**src/rtl/const_defines.svh**
```systemverilog
// Global AHB bus widths shared by the initiator and slave-side logic.
`ifndef CONST_DEFINES_SVH
`define CONST_DEFINES_SVH

`define AHB_ADDR_WIDTH 32
`define AHB_DATA_WIDTH 32

`endif

```
**src/rtl/ahb_pkg.sv**
```systemverilog
// Shared AHB types, transfer-size codes and data alignment helpers.
`include "const_defines.svh"

package ahb_pkg;

    localparam int unsigned AHB_ADDR_W = `AHB_ADDR_WIDTH;
    localparam int unsigned AHB_DATA_W = `AHB_DATA_WIDTH;

    typedef enum logic [1:0] {
        ST_IDLE = 2'd0,
        ST_ADDR = 2'd1,
        ST_DATA = 2'd2,
        ST_RESP = 2'd3
    } lsu_state_t;

    // RV32 funct3 size codes
    localparam logic [2:0] RW_B  = 3'b000;
    localparam logic [2:0] RW_H  = 3'b001;
    localparam logic [2:0] RW_W  = 3'b010;
    localparam logic [2:0] RW_BU = 3'b100;
    localparam logic [2:0] RW_HU = 3'b101;

    // Replicate right-justified store data across all byte lanes
    function automatic logic [31:0] store_replicate(input logic [2:0]  rwtyp,
                                                    input logic [31:0] wdata);
        logic [31:0] res;
        case (rwtyp)
            RW_B, RW_BU: res = {4{wdata[7:0]}};
            RW_H, RW_HU: res = {2{wdata[15:0]}};
            default:     res = wdata;
        endcase
        return res;
    endfunction

    // Pick the addressed lane out of a bus word and sign/zero extend it
    function automatic logic [31:0] load_extend(input logic [2:0]  rwtyp,
                                                input logic [1:0]  addr_lo,
                                                input logic [31:0] rdata);
        logic [7:0]  lane;
        logic [15:0] half;
        logic [31:0] res;
        case (addr_lo)
            2'd0:    lane = rdata[7:0];
            2'd1:    lane = rdata[15:8];
            2'd2:    lane = rdata[23:16];
            default: lane = rdata[31:24];
        endcase
        half = addr_lo[1] ? rdata[31:16] : rdata[15:0];
        case (rwtyp)
            RW_B:    res = {{24{lane[7]}}, lane};
            RW_BU:   res = {24'd0, lane};
            RW_H:    res = {{16{half[15]}}, half};
            RW_HU:   res = {16'd0, half};
            default: res = rdata;
        endcase
        return res;
    endfunction

    // Misaligned halfword/word or an unsupported size code
    function automatic logic is_bad_req(input logic [2:0] rwtyp,
                                        input logic [1:0] addr_lo);
        logic bad;
        case (rwtyp)
            RW_B, RW_BU: bad = 1'b0;
            RW_H, RW_HU: bad = addr_lo[0];
            RW_W:        bad = (addr_lo != 2'd0);
            default:     bad = 1'b1;
        endcase
        return bad;
    endfunction

endpackage

```
**src/rtl/lsu_data_align.sv**
```systemverilog
// Combinational store-lane replication and load lane-select/extension.
module lsu_data_align
    import ahb_pkg::*;
(
    input  logic [2:0]  rwtyp,
    input  logic [1:0]  addr_lo,
    input  logic [31:0] wdata,
    input  logic [31:0] rdata,
    output logic [31:0] wdata_rep,
    output logic [31:0] rdata_ext
);

    // Bus-facing store data and core-facing load data
    assign wdata_rep = store_replicate(rwtyp, wdata);
    assign rdata_ext = load_extend(rwtyp, addr_lo, rdata);

endmodule

```
**src/rtl/ahb_master_lsu.sv**
```systemverilog
// Single-outstanding load/store unit driving non-pipelined AHB transfers.
module ahb_master_lsu
    import ahb_pkg::*;
#(
    parameter int unsigned ADDR_W  = AHB_ADDR_W,
    parameter int unsigned DATA_W  = AHB_DATA_W,
    parameter int unsigned TIMEOUT = 255
) (
    input  logic              clk,
    input  logic              rst,
    input  logic              req_valid,
    output logic              req_ready,
    input  logic [ADDR_W-1:0] req_addr,
    input  logic              req_we,
    input  logic [2:0]        req_rwtyp,
    input  logic [DATA_W-1:0] req_wdata,
    output logic              rsp_valid,
    output logic [DATA_W-1:0] rsp_rdata,
    output logic              rsp_err,
    output logic [ADDR_W-1:0] haddr,
    output logic              hwrite,
    output logic              hsel,
    output logic [2:0]        hrwtyp,
    output logic [DATA_W-1:0] hwdata,
    input  logic              hready,
    input  logic              hresp,
    input  logic [DATA_W-1:0] hrdata
);

    localparam int unsigned CNT_W = ($clog2(TIMEOUT + 1) > 8) ? $clog2(TIMEOUT + 1) : 8;

    lsu_state_t        state;
    lsu_state_t        state_nxt;

    logic [1:0]        addr_lo_q;
    logic              we_q;
    logic [2:0]        rwtyp_q;
    logic [DATA_W-1:0] wdata_q;
    logic [CNT_W-1:0]  cnt;

    logic              bad_req;
    logic              timeout_hit;
    logic              accept;
    logic [DATA_W-1:0] wdata_rep;
    logic [DATA_W-1:0] rdata_ext;

    logic              hsel_nxt;
    logic              hwrite_nxt;
    logic [2:0]        hrwtyp_nxt;
    logic [ADDR_W-1:0] haddr_nxt;
    logic [DATA_W-1:0] hwdata_nxt;
    logic              rsp_valid_nxt;
    logic              rsp_err_nxt;
    logic [DATA_W-1:0] rsp_rdata_nxt;

    assign req_ready   = (state == ST_IDLE) && !rst;
    assign accept      = (state == ST_IDLE) && req_valid;
    assign bad_req     = is_bad_req(req_rwtyp, req_addr[1:0]);
    // Terminal count reached on the TIMEOUT-th data-phase cycle
    assign timeout_hit = (TIMEOUT != 0) && (cnt == CNT_W'(TIMEOUT - 1));

    lsu_data_align u_align (
        .rwtyp     (rwtyp_q),
        .addr_lo   (addr_lo_q),
        .wdata     (wdata_q),
        .rdata     (hrdata),
        .wdata_rep (wdata_rep),
        .rdata_ext (rdata_ext)
    );

    // State register
    always_ff @(posedge clk) begin
        if (rst) begin
            state <= ST_IDLE;
        end else begin
            state <= state_nxt;
        end
    end

    // Next-state decode; hready beats the timeout when both occur
    always_comb begin
        state_nxt = state;
        case (state)
            ST_IDLE: begin
                if (req_valid) begin
                    state_nxt = bad_req ? ST_RESP : ST_ADDR;
                end
            end
            ST_ADDR: state_nxt = ST_DATA;
            ST_DATA: begin
                if (hready || timeout_hit) begin
                    state_nxt = ST_RESP;
                end
            end
            ST_RESP: state_nxt = ST_IDLE;
            default: state_nxt = ST_IDLE;
        endcase
    end

    // Next values of the registered bus and response outputs
    always_comb begin
        hsel_nxt      = 1'b0;
        hwrite_nxt    = 1'b0;
        hrwtyp_nxt    = 3'd0;
        haddr_nxt     = haddr;
        hwdata_nxt    = hwdata;
        rsp_valid_nxt = 1'b0;
        rsp_err_nxt   = 1'b0;
        rsp_rdata_nxt = rsp_rdata;
        case (state)
            ST_IDLE: begin
                if (req_valid) begin
                    if (bad_req) begin
                        rsp_valid_nxt = 1'b1;
                        rsp_err_nxt   = 1'b1;
                        rsp_rdata_nxt = '0;
                    end else begin
                        hsel_nxt   = 1'b1;
                        haddr_nxt  = req_addr;
                        hwrite_nxt = req_we;
                        hrwtyp_nxt = req_rwtyp;
                    end
                end
            end
            ST_ADDR: begin
                hsel_nxt   = 1'b1;
                hwrite_nxt = we_q;
                hrwtyp_nxt = rwtyp_q;
                hwdata_nxt = wdata_rep;
            end
            ST_DATA: begin
                if (hready) begin
                    rsp_valid_nxt = 1'b1;
                    rsp_err_nxt   = hresp;
                    rsp_rdata_nxt = (hresp || we_q) ? '0 : rdata_ext;
                end else if (timeout_hit) begin
                    rsp_valid_nxt = 1'b1;
                    rsp_err_nxt   = 1'b1;
                    rsp_rdata_nxt = '0;
                end else begin
                    hsel_nxt   = 1'b1;
                    hwrite_nxt = we_q;
                    hrwtyp_nxt = rwtyp_q;
                end
            end
            default: ;
        endcase
    end

    // Output, request-capture and timeout-counter registers
    always_ff @(posedge clk) begin
        if (rst) begin
            hsel      <= 1'b0;
            hwrite    <= 1'b0;
            hrwtyp    <= 3'd0;
            haddr     <= '0;
            hwdata    <= '0;
            rsp_valid <= 1'b0;
            rsp_err   <= 1'b0;
            rsp_rdata <= '0;
            addr_lo_q <= 2'd0;
            we_q      <= 1'b0;
            rwtyp_q   <= 3'd0;
            wdata_q   <= '0;
            cnt       <= '0;
        end else begin
            hsel      <= hsel_nxt;
            hwrite    <= hwrite_nxt;
            hrwtyp    <= hrwtyp_nxt;
            haddr     <= haddr_nxt;
            hwdata    <= hwdata_nxt;
            rsp_valid <= rsp_valid_nxt;
            rsp_err   <= rsp_err_nxt;
            rsp_rdata <= rsp_rdata_nxt;
            if (accept) begin
                addr_lo_q <= req_addr[1:0];
                we_q      <= req_we;
                rwtyp_q   <= req_rwtyp;
                wdata_q   <= req_wdata;
            end
            if (state_nxt == ST_ADDR) begin
                cnt <= '0;
            end else if (state == ST_DATA && cnt != '1) begin
                cnt <= cnt + CNT_W'(1);
            end
        end
    end

endmodule

```
**config.mk**
```make
export PLATFORM = asap7
export DESIGN_NAME = ahb_master_lsu
export DESIGN_NICKNAME = d
export VERILOG_FILES = /design/src/rtl/ahb_pkg.sv /design/src/rtl/lsu_data_align.sv /design/src/rtl/ahb_master_lsu.sv
export VERILOG_INCLUDE_DIRS = /design/src /design/src/rtl
export SDC_FILE = /design/constraint.sdc
export NUM_CORES = 1
export LEC_CHECK = 0
export BUFFER_PORTS_ARGS = -buffer_cell BUFx4_ASAP7_75t_R
export CAP_MARGIN = 20
export CORE_ASPECT_RATIO = 1.25
export CORE_UTILIZATION = 35
export CORNER = BC
export CTS_CLUSTER_SIZE = 40
export DETAILED_ROUTE_END_ITERATION = 12
export PLACE_DENSITY_LB_ADDON = 0.05
export SLEW_MARGIN = 20
export SYNTH_ARGS = -nofsm -noshare
export SYNTH_HDL_FRONTEND = slang
export SYNTH_HIERARCHICAL = 1
export SYNTH_MINIMUM_KEEP_SIZE = 0
export SYNTH_SLANG_ARGS = --single-unit
```
**constraint.sdc**
```tcl
# times in ps, capacitances in fF
create_clock -name clk -period 470 [get_ports clk]
set_input_delay 94 -clock clk [delete_from_list [all_inputs] [get_ports clk]]
set_output_delay 94 -clock clk [all_outputs]
set_load 1 [all_outputs]
```
==> results of run 1 <==
==> area by class of cell <==
type                            instances  area, um^2
Multi-Input combinational cell        467        48.5
Tap cell                              142        4.14
Clock inverter                          7       0.598
Timing Repair Buffer                  217        22.1
Inverter                              157        6.95
Fill cell                            1509         166
Sequential cell                       151        44.0
Clock buffer                           25        5.16
==> report_power, final <==
| group | switching [uW] | leakage (uW) | internal, uW |
|---|---|---|---|
| combinational | 171 | 0.0581 | 215 |
| clock | 203 | 0.00538 | 317 |
| sequential | 12.3 | 0.0246 | 549 |
==> flip-flops by register name, summed over array words and instances, names as in the netlist <==
| register | flops |
|---|---|
| haddr | 32 |
| rsp_valid | 1 |
| hwdata | 32 |
| hrwtyp | 3 |
| hwrite | 1 |
| we_q | 1 |
| cnt | 8 |
| hsel | 1 |
| rwtyp_q | 3 |
| addr_lo_q | 2 |
| wdata_q | 32 |
| rsp_err | 1 |
| rsp_rdata | 32 |
| state | 2 |
==> metrics by stage <==
step                      utilization  instances  worst slack, ps  hold WS, ps  cell area, um^2
after CTS                       0.443       1166              185         40.0              131
after global routing            0.443       1166              171         38.5              131
after global placement          0.423       1133              163         39.5              126
final                           0.443       1166              178         39.8              131
after detailed placement        0.423       1134              164         39.7              126
after floorplan                     -        853              198         38.0              106
==> cell usage after synthesis, drive strengths merged <==
cell / number / area share
INV: 157 / 0.066
DFFHQN: 151 / 0.42
AO21: 120 / 0.10
OA211: 117 / 0.13
BUF: 78 / 0.059
OR2: 56 / 0.046
AND2: 45 / 0.038
AO32: 35 / 0.043
OR3: 21 / 0.018
AO221: 15 / 0.021
AO22: 15 / 0.019
NAND2: 10 / 0.0083
AND3: 8 / 0.0066
OA21: 5 / 0.0048
OAI21: 3 / 0.0033
OR4: 3 / 0.0029
AND4: 2 / 0.0019
AOI211: 2 / 0.0033
NOR2: 2 / 0.0022
NOR3: 2 / 0.0030
XOR2: 2 / 0.0030
AND5: 1 / 0.0011
AO211: 1 / 0.0022
AOI21: 1 / 0.0011
AOI221: 1 / 0.0019
==> kinds of logic (layout without fill, tap and decap cells) <==
| group | after synthesis | count (layout) | share of synthesized area |
|---|---|---|---|
| compound gates | 315 | 315 | 0.328 |
| xor+xnor | 2 | 2 | 0.00303 |
| buf+inv | 235 | 406 | 0.125 |
| flops | 151 | 151 | 0.416 |
| simple gates | 150 | 150 | 0.128 |
==> cells in the final DEF (no fill, tap or decap), drive strengths merged, types with 21 or more instances in the layout <==
master and count:
OA211 117, AND2 45, DFFHQN 151, INV 164, OR3 21, BUF 242
AO32 35, OR2 56, AO21 120
==> critical path, stage by stage (launching register included) <==
cell      delay, ps
DFFHQNx1         34
INVx1            38
INVx2            40
OA211x2          48
NOR3x1           56
AO221x1          32
AO32x2           21
==> how the worst min path moves through the flow <==
stage / start / to / slack, ps
2_1_floorplan: cnt[7] / cnt[7] / 38
3_3_place_gp: cnt[7] / cnt[7] / 40
3_5_place_dp: cnt[7] / cnt[7] / 40
4_1_cts: rst / cnt[7] / 40
5_1_grt: rst / cnt[7] / 39
6_report: cnt[7] / cnt[7] / 40
==> metal layers <==
layer / part of all wire / global-route usage
M2: 0.41 / 0.206
M3: 0.45 / 0.164
M4: 0.11 / 0.0476
M5: 0.032 / 0.0253
M6: 0 / 0
M7: 0 / 0
==> results.sh, run 1 <==
export IMPL_run_status="completed"
export IMPL_clk_latency_ps=63
export IMPL_rsz0062_at_grt="false"
export IMPL_diodes=0
export IMPL_first_iter_violations=206
export IMPL_min_path_type="flop to flop"
export IMPL_cts_num_sinks=151
export IMPL_syn_area_per_cell_um2=0.124
export IMPL_dieWidth_um=17.5
export IMPL_power_total_uw=1470
export IMPL_routed_wl_m3_mm=1.27
export IMPL_tritoncts="done"
export IMPL_initial_utilization=0.356
export IMPL_r2r_end="rsp_rdata[10]"
export IMPL_syn_inst=853
export IMPL_ant_nets=0
export IMPL_rows=71
export IMPL_worstPathArrival_ps=344
export IMPL_peakVddDrop_v=0.00304
export IMPL_core_um2=297
export IMPL_dieArea_um2=376
export IMPL_grt_overflow=0
export IMPL_slew_viol_final=0
export IMPL_io_pins=209
export IMPL_grt_pass1_wl_mm=4.21
export IMPL_synth_seq_area_share=0.416
export IMPL_portBuffers=208
export IMPL_hold_viol=0
export IMPL_firstDrtPassIters=3
export IMPL_crit_start="addr_lo_q[1]"
export IMPL_r2r_slack_ps=178
export IMPL_finClkSkew_ps=3.69
export IMPL_yosys_register_bits=151
export IMPL_cts_htree_levels=4
export IMPL_fin_nets=1116
export IMPL_cts_buffer_depth=2
export IMPL_power_density_nw_per_um2=11200
export IMPL_grt_max_degree=74
export IMPL_slew_headroom=0.397
export IMPL_required_ps=522
export IMPL_crit_end="rsp_rdata[10]"
export IMPL_cp_max_fo=25
export IMPL_fmax_mhz=3430
export IMPL_wirelength_m2_mm=1.14
export IMPL_p_leak_uw=0.0881
export IMPL_wl_per_cell_um=2.40
export IMPL_startpoint_type="flop"
export IMPL_rr_startpoint="addr_lo_q[1]"
export IMPL_cts_root_buf="BUFx4"
export IMPL_post_cts_resized=0
export IMPL_yosysUniqueCellTypes=35
export IMPL_routabilityCongestion=0.557
export IMPL_vias=8015
export IMPL_die_h_um=21.4
export IMPL_finalCriticalPeriod_ps=292
export IMPL_wl_mm=2.80
export IMPL_worst_pin_slew_ps=193
export IMPL_grt_pass1_vias=7534
export IMPL_post_cts_setup_buffers=0
export IMPL_fin_tns_setup_ps=0
export IMPL_cts_hold_buf=0
export IMPL_area_delta_synth_final_pct=24.3
export IMPL_syn_area_um2=106
export IMPL_synth_fp_nets=958
export IMPL_drive_above_1_share=0.505
export IMPL_reg2regPathDepth=6
export IMPL_setup_violations=0
export IMPL_worstSetupEndpointType="flop"
export IMPL_whs_path_depth=1
export IMPL_cts_buffers=17
export IMPL_worstSetupPathType="flop to flop"
export IMPL_yosysWarnings=33
export IMPL_route_detailed_drc=0
export IMPL_cts_clk_slew_worst_paths_ps=12
export IMPL_cap_violations=0
export IMPL_routed_via_density=6.87
export IMPL_track_usage=0.0899
export IMPL_m4WireLength_um=299
export IMPL_period_share=0.621
export IMPL_hpwl_mm=1.96
Power figures use the tool's default switching activity.
==> run 2, diff against run 1 <==
--- a/config.mk
+++ b/config.mk
@@ -6,6 +6,7 @@
 export SDC_FILE = /design/constraint.sdc
 export NUM_CORES = 1
 export LEC_CHECK = 0
+export ABC_AREA = 1
 export BUFFER_PORTS_ARGS = -buffer_cell BUFx4_ASAP7_75t_R
 export CAP_MARGIN = 20
 export CORE_ASPECT_RATIO = 1.25
==> constraint.sdc (replaced) <==
# times in ps, capacitances in fF
create_clock -name clk -period 250 [get_ports clk]
set_input_delay 50 -clock clk [delete_from_list [all_inputs] [get_ports clk]]
set_output_delay 50 -clock clk [all_outputs]
set_load 1 [all_outputs]
==> run 2 against run 1 <==
Clock power rose by 82%. Synthesized cell count rose by 17%. Worst setup slack got worse by 160 ps. Clock skew rose by 0.42 ps. Final cell count rose by 16%. Total power rose by 100%. Global-route usage fell by 0.093 points. Maximum frequency rose by 23%. Critical path depth rose by 3. Worst hold slack got worse by 35 ps. Utilization fell by 0.43 points. Routed wire length rose by 10%.
==> results.sh, run 2 <==
export IMPL_run_status="completed"
export IMPL_worstPathArrival_ps=291
export IMPL_die_h_um=22.8
export IMPL_synth_fp_nets=1107
export IMPL_fmax_mhz=4230
export IMPL_vias=8931
export IMPL_yosysMostFrequentCell="INVx1"
export IMPL_grt_max_degree=44
export IMPL_yosys_register_bits=151
export IMPL_ant_nets=0
export IMPL_dieArea_um2=424
export IMPL_hold_viol=0
export IMPL_grt_overflow=0
export IMPL_syn_inst=1002
export IMPL_min_path_type="primary input to flop"
export IMPL_critPathSlowestCell="DFFHQNx1"
export IMPL_startpoint_type="flop"
export IMPL_reg2regPathDepth=9
export IMPL_post_cts_setup_buffers=0
export IMPL_finalCriticalPeriod_ps=236
export IMPL_portBuffers=208
export IMPL_cp_max_fo=14
export IMPL_cts_hold_buf=1
export IMPL_power_density_nw_per_um2=20000
export IMPL_r2r_slack_ps=14
export IMPL_rows=76
export IMPL_area_delta_synth_final_pct=23.4
export IMPL_finClkSkew_ps=4.11
export IMPL_rsz0062_at_grt="false"
export IMPL_routabilityCongestion=0.535
export IMPL_firstDrtPassIters=3
export IMPL_track_usage=0.0890
export IMPL_fin_tns_setup_ps=0
export IMPL_slew_viol_final=0
export IMPL_dieWidth_um=18.6
export IMPL_synth_ff_type="DFFHQNx1"
export IMPL_cts_root_buf="BUFx4"
export IMPL_worst_pin_slew_ps=105
export IMPL_fin_nets=1288
export IMPL_routed_via_density=6.63
export IMPL_post_cts_resized=0
export IMPL_required_ps=304
export IMPL_grt_pass1_vias=8354
export IMPL_tritoncts="done"
export IMPL_synth_top_cell_area_share=0.365
export IMPL_worstSetupEndpointType="flop"
export IMPL_crit_start="addr_lo_q[1]"
export IMPL_r2r_end="rsp_rdata[9]"
export IMPL_io_pins=209
export IMPL_setup_violations=0
export IMPL_wl_mm=3.07
export IMPL_crit_end="rsp_rdata[9]"
export IMPL_cts_buffers=17
export IMPL_yosys_top_cells_count="INVx1 (172), DFFHQNx1 (151), OA21x2 (149)"
export IMPL_cts_buffer_depth=2
export IMPL_worstSetupPathType="flop to flop"
export IMPL_synth_seq_area_share=0.365
export IMPL_slowest_delay_ps=39
export IMPL_power_total_uw=2980
export IMPL_slew_headroom=0.671
export IMPL_syn_area_per_cell_um2=0.121
export IMPL_syn_area_um2=121
export IMPL_layout_common_cells="BUFx4 (209), INVx1 (171), DFFHQNx1 (151), OA21x2 (149)"
export IMPL_cts_clk_slew_worst_paths_ps=13
export IMPL_yosysWarnings=33
export IMPL_p_leak_uw=0.0935
export IMPL_async_reset_ff_frac=0
export IMPL_peakVddDrop_v=0.00690
export IMPL_drive_above_1_share=0.391
export IMPL_grt_pass1_wl_mm=4.63
export IMPL_first_iter_violations=98
export IMPL_ys_top_cells_by_area="DFFHQNx1 (36%), OA21x2 (13%), AOI21x1 (8.0%)"
export IMPL_clk_latency_ps=65
export IMPL_route_detailed_drc=0
export IMPL_layout_commonest_cell="BUFx4"
export IMPL_hpwl_mm=2.29
export IMPL_diodes=0
export IMPL_synth_top_cell_by_area="DFFHQNx1"
export IMPL_fill_cells=1876
export IMPL_cts_htree_levels=4
export IMPL_wl_per_cell_um=2.28
export IMPL_period_share=0.946
export IMPL_path_cells="INVx1, XNOR2x2, NOR2x2, OAI21x1, BUFx6f, NAND2x1, AND4x1, AOI21x1, NOR2x1"
export IMPL_cts_num_sinks=151
export IMPL_cap_violations=0
export IMPL_initial_utilization=0.355
export IMPL_yosysUniqueCellTypes=27
export IMPL_core_um2=340
export IMPL_rr_startpoint="addr_lo_q[1]"
[run 2: layout make-up]
| cell class | instances | area [um^2] | share of cell area |
|---|---|---|---|
| repair buffers | 242 | 24.8 | 0.166 |
| inverters | 177 | 7.84 | 0.0526 |
| well taps | 152 | 4.43 | 0.0297 |
| clock buffers | 25 | 4.88 | 0.0328 |
| clock inverters | 7 | 0.627 | 0.00421 |
| multi-input cells | 594 | 62.5 | 0.419 |
| flip-flops and latches | 151 | 44.0 | 0.295 |
[run 2: cell families (layout without fill, tap and decap cells)]
group,Yosys count,after routing,share of synthesized area
simple gates,223,223,0.179
compound gates,370,370,0.337
buf+inv,257,451,0.119
xor+xnor,1,1,0.00133
flops,151,151,0.365
[run 2: critical path, delay by kind of cell (launching register included)]
family / cells / cell delay (ps)
simple gates: 4 / 60
compound gates: 2 / 29
xor+xnor: 1 / 35
flops: 1 / 39
buf+inv: 2 / 55
[run 2: per-layer routing]
| layer | global-route usage | routed length, um | vias up |
|---|---|---|---|
| M2 | 0.184 | 1180 | 4820 |
| M3 | 0.190 | 1570 | 376 |
| M5 | 0.0308 | 127 | 0 |
| M4 | 0.0278 | 203 | 122 |
| M7 | 0 | 0 | - |
| M6 | 0 | 0 | 0 |
| M1 | - | - | 3613 |
[run 2: report_power, final]
part	switching [uW]	internal, uW	leakage [uW]
Clock	387	558	0.00508
Sequential	37.3	1070	0.0245
Combinational	488	447	0.0639
[run 2: how the worst min path moves through the flow]
stage | cells after the start | end | slack [ps] | startpoint
2_1_floorplan | 1 | haddr[13] | 35 | haddr[13]
3_3_place_gp | 1 | haddr[29] | 36 | haddr[29]
3_5_place_dp | 1 | haddr[7] | 36 | haddr[7]
4_1_cts | 3 | haddr[31] | 1 | req_addr[31]
5_1_grt | 3 | haddr[4] | 0.4 | req_addr[4]
6_report | 2 | wdata_q[2] | 5 | req_wdata[2]
[run 2: metrics by stage]
stage / area [um^2] / setup slack [ps] / instances / hold WS (ps) / utilization
floorplan: 121 / 22.2 / 1002 / 35.1 / -
global placement: 143 / 14.2 / 1315 / 35.8 / 0.422
detailed placement: 143 / 14.5 / 1315 / 36.2 / 0.422
CTS: 149 / 17.6 / 1348 / 1.49 / 0.438
global route: 149 / 4.71 / 1348 / 0.419 / 0.438
finish: 149 / 13.6 / 1348 / 4.95 / 0.438
==> run 3, diff against run 2 <==
--- a/config.mk
+++ b/config.mk
@@ -9,11 +9,14 @@
 export ABC_AREA = 1
 export BUFFER_PORTS_ARGS = -buffer_cell BUFx4_ASAP7_75t_R
 export CAP_MARGIN = 20
+export CELL_PAD_IN_SITES_DETAIL_PLACEMENT = 2
+export CELL_PAD_IN_SITES_GLOBAL_PLACEMENT = 2
 export CORE_ASPECT_RATIO = 1.25
-export CORE_UTILIZATION = 35
+export CORE_UTILIZATION = 31
 export CORNER = BC
 export CTS_CLUSTER_SIZE = 40
 export DETAILED_ROUTE_END_ITERATION = 12
+export GPL_ROUTABILITY_DRIVEN = 0
 export PLACE_DENSITY_LB_ADDON = 0.05
 export SLEW_MARGIN = 20
 export SYNTH_ARGS = -nofsm -noshare
==> run 3 against run 2 <==
Clock power rose by 35%. Flip-flop and latch count did not move. Maximum frequency fell by 0.29%. Non-clock buffer count rose by 2. Largest power group is now clock.
==> results.sh, run 3 (synthesized netlist as in run 2, its figures left out) <==
export IMPL_run_status="completed"
export IMPL_startpoint_type="flop"
export IMPL_wl_mm=3.34
export IMPL_cp_depth=9
export IMPL_critPathSlowestCell="DFFHQNx1"
export IMPL_core_um2=385
export IMPL_post_cts_resized=0
export IMPL_hold_viol=0
export IMPL_area_delta_synth_final_pct=26.4
export IMPL_fin_util=0.396
export IMPL_reg2regPathDepth=9
export IMPL_stdcell_count=1360
export IMPL_setup_ws_ps=12.9
export IMPL_cts_buffers=17
export IMPL_track_usage=0.0872
export IMPL_layout_commonest_cell="BUFx4"
export IMPL_peakVddDrop_v=0.00708
export IMPL_worstSetupEndpointType="flop"
export IMPL_worst_pin_slew_ps=97.6
export IMPL_worstSetupPathType="flop to flop"
export IMPL_firstDrtPassIters=4
export IMPL_grt_max_degree=64
export IMPL_pre_cts_ws_ps=15.5
export IMPL_initial_utilization=0.314
export IMPL_fmax_mhz=4220
export IMPL_placed_area_um2=144
export IMPL_cts_htree_levels=4
export IMPL_design_area_um2=153
export IMPL_power_density_nw_per_um2=21800
export IMPL_grt_pass1_wl_mm=5.10
export IMPL_path_cells="INVx1, XNOR2x2, NOR2x2, OAI21x1, BUFx6f, NAND3x1, AND4x1, AOI21x1, NOR2x1"
export IMPL_vias=9019
export IMPL_cts_num_sinks=151
export IMPL_rows=81
export IMPL_drive_above_1_share=0.392
export IMPL_layout_common_cells="BUFx4 (208), INVx1 (171), DFFHQNx1 (151), OA21x2 (149)"
export IMPL_wl_per_cell_um=2.45
export IMPL_fin_tns_setup_ps=0
export IMPL_worstPathArrival_ps=285
export IMPL_finClkSkew_ps=5.54
export IMPL_cap_violations=0
export IMPL_post_cts_setup_buffers=0
export IMPL_cp_max_fo=16
export IMPL_finalCriticalPeriod_ps=237
export IMPL_cts_clk_slew_worst_paths_ps=11
export IMPL_cts_root_buf="BUFx8"
export IMPL_slew_viol_final=0
export IMPL_dieArea_um2=473
export IMPL_whs_path_depth=2
export IMPL_dieWidth_um=19.7
export IMPL_setup_violations=0
export IMPL_hpwl_mm=2.55
export IMPL_ant_nets=0
export IMPL_fin_nets=1290
export IMPL_slew_headroom=0.695
export IMPL_route_detailed_drc=0
export IMPL_place_inst=1328
export IMPL_portBuffers=208
export IMPL_cts_buffer_depth=2
export IMPL_min_path_type="primary input to flop"
export IMPL_first_iter_violations=166
export IMPL_required_ps=298
export IMPL_multi_input_area_um2=62.5
export IMPL_critPathBufInv=2
export IMPL_io_pins=209
export IMPL_tritoncts="done"
export IMPL_grt_overflow=0
export IMPL_diodes=0
export IMPL_slowest_delay_ps=39
export IMPL_routed_via_density=6.63
export IMPL_die_h_um=24.1
export IMPL_rsz0062_at_grt="false"
export IMPL_clk_latency_ps=60
export IMPL_grt_pass1_vias=9130
export IMPL_period_share=0.948
export IMPL_fill_cells=2332
export IMPL_cts_hold_buf=0
export IMPL_crit_family="simple AND/OR/NAND/NOR gates"
export IMPL_regArea_um2=44.0
export IMPL_p_leak_uw=0.0966
run 3: cell count changes in the layout (fill, tap and decap cells not counted), moves of 4 or more:
| cell | delta |
|---|---|
| BUFx10 | -16 |
| BUFx12 | -5 |
| BUFx16f | +16 |
| BUFx24 | +4 |
run 3: per-stage QoR:
stage | power, uW | hold slack, ps
2_1_floorplan | 1810 | 35.1
3_3_place_gp | 2080 | 35.8
3_5_place_dp | 2090 | 36.2
4_1_cts | 3370 | 0.608
5_1_grt | 3440 | 1.17
6_report | 3330 | 4.55
run 3: final timing paths:
path | end | slack [ps] | from
worst max-delay path | rsp_rdata[27] | 13 | addr_lo_q[1]
worst min-delay path | state[0] | 5 | rst
worst max register to register | rsp_rdata[27] | 13 | addr_lo_q[1]
worst min register to register | haddr[0] | 36 | haddr[0]
run 3: per-layer routing:
metal	track usage	share of wire	wire length [um]	vias up
M4	0.0268	0.058	195	119
M1	-	-	-	3617
M6	0	0	0	0
M7	0	0	0	-
M5	0.0339	0.047	158	0
M3	0.183	0.50	1650	348
M2	0.181	0.40	1330	4935
run 3: area by class of cell:
cell class | count | area share
clock buffers | 24 | 0.0456
clock inverters | 8 | 0.00822
inverters | 177 | 0.0514
multi-input cells | 594 | 0.409
flip-flops and latches | 151 | 0.289
well taps | 162 | 0.0310
repair buffers | 244 | 0.166
run 3: power by group:
part	internal, uW	total (uW)	switching [uW]
Sequential	1070	1110	39.5
Clock	819	1280	461
Combinational	451	944	493
Total	2340	3330	993
run 3: worst register-to-register path: stages, from the launching register on:
cell,delay [ps]
DFFHQNx1,39
INVx1,28
XNOR2x2,36
NOR2x2,10
OAI21x1,19
BUFx6f,26
NAND3x1,23
AND4x1,26
AOI21x1,8
NOR2x1,10
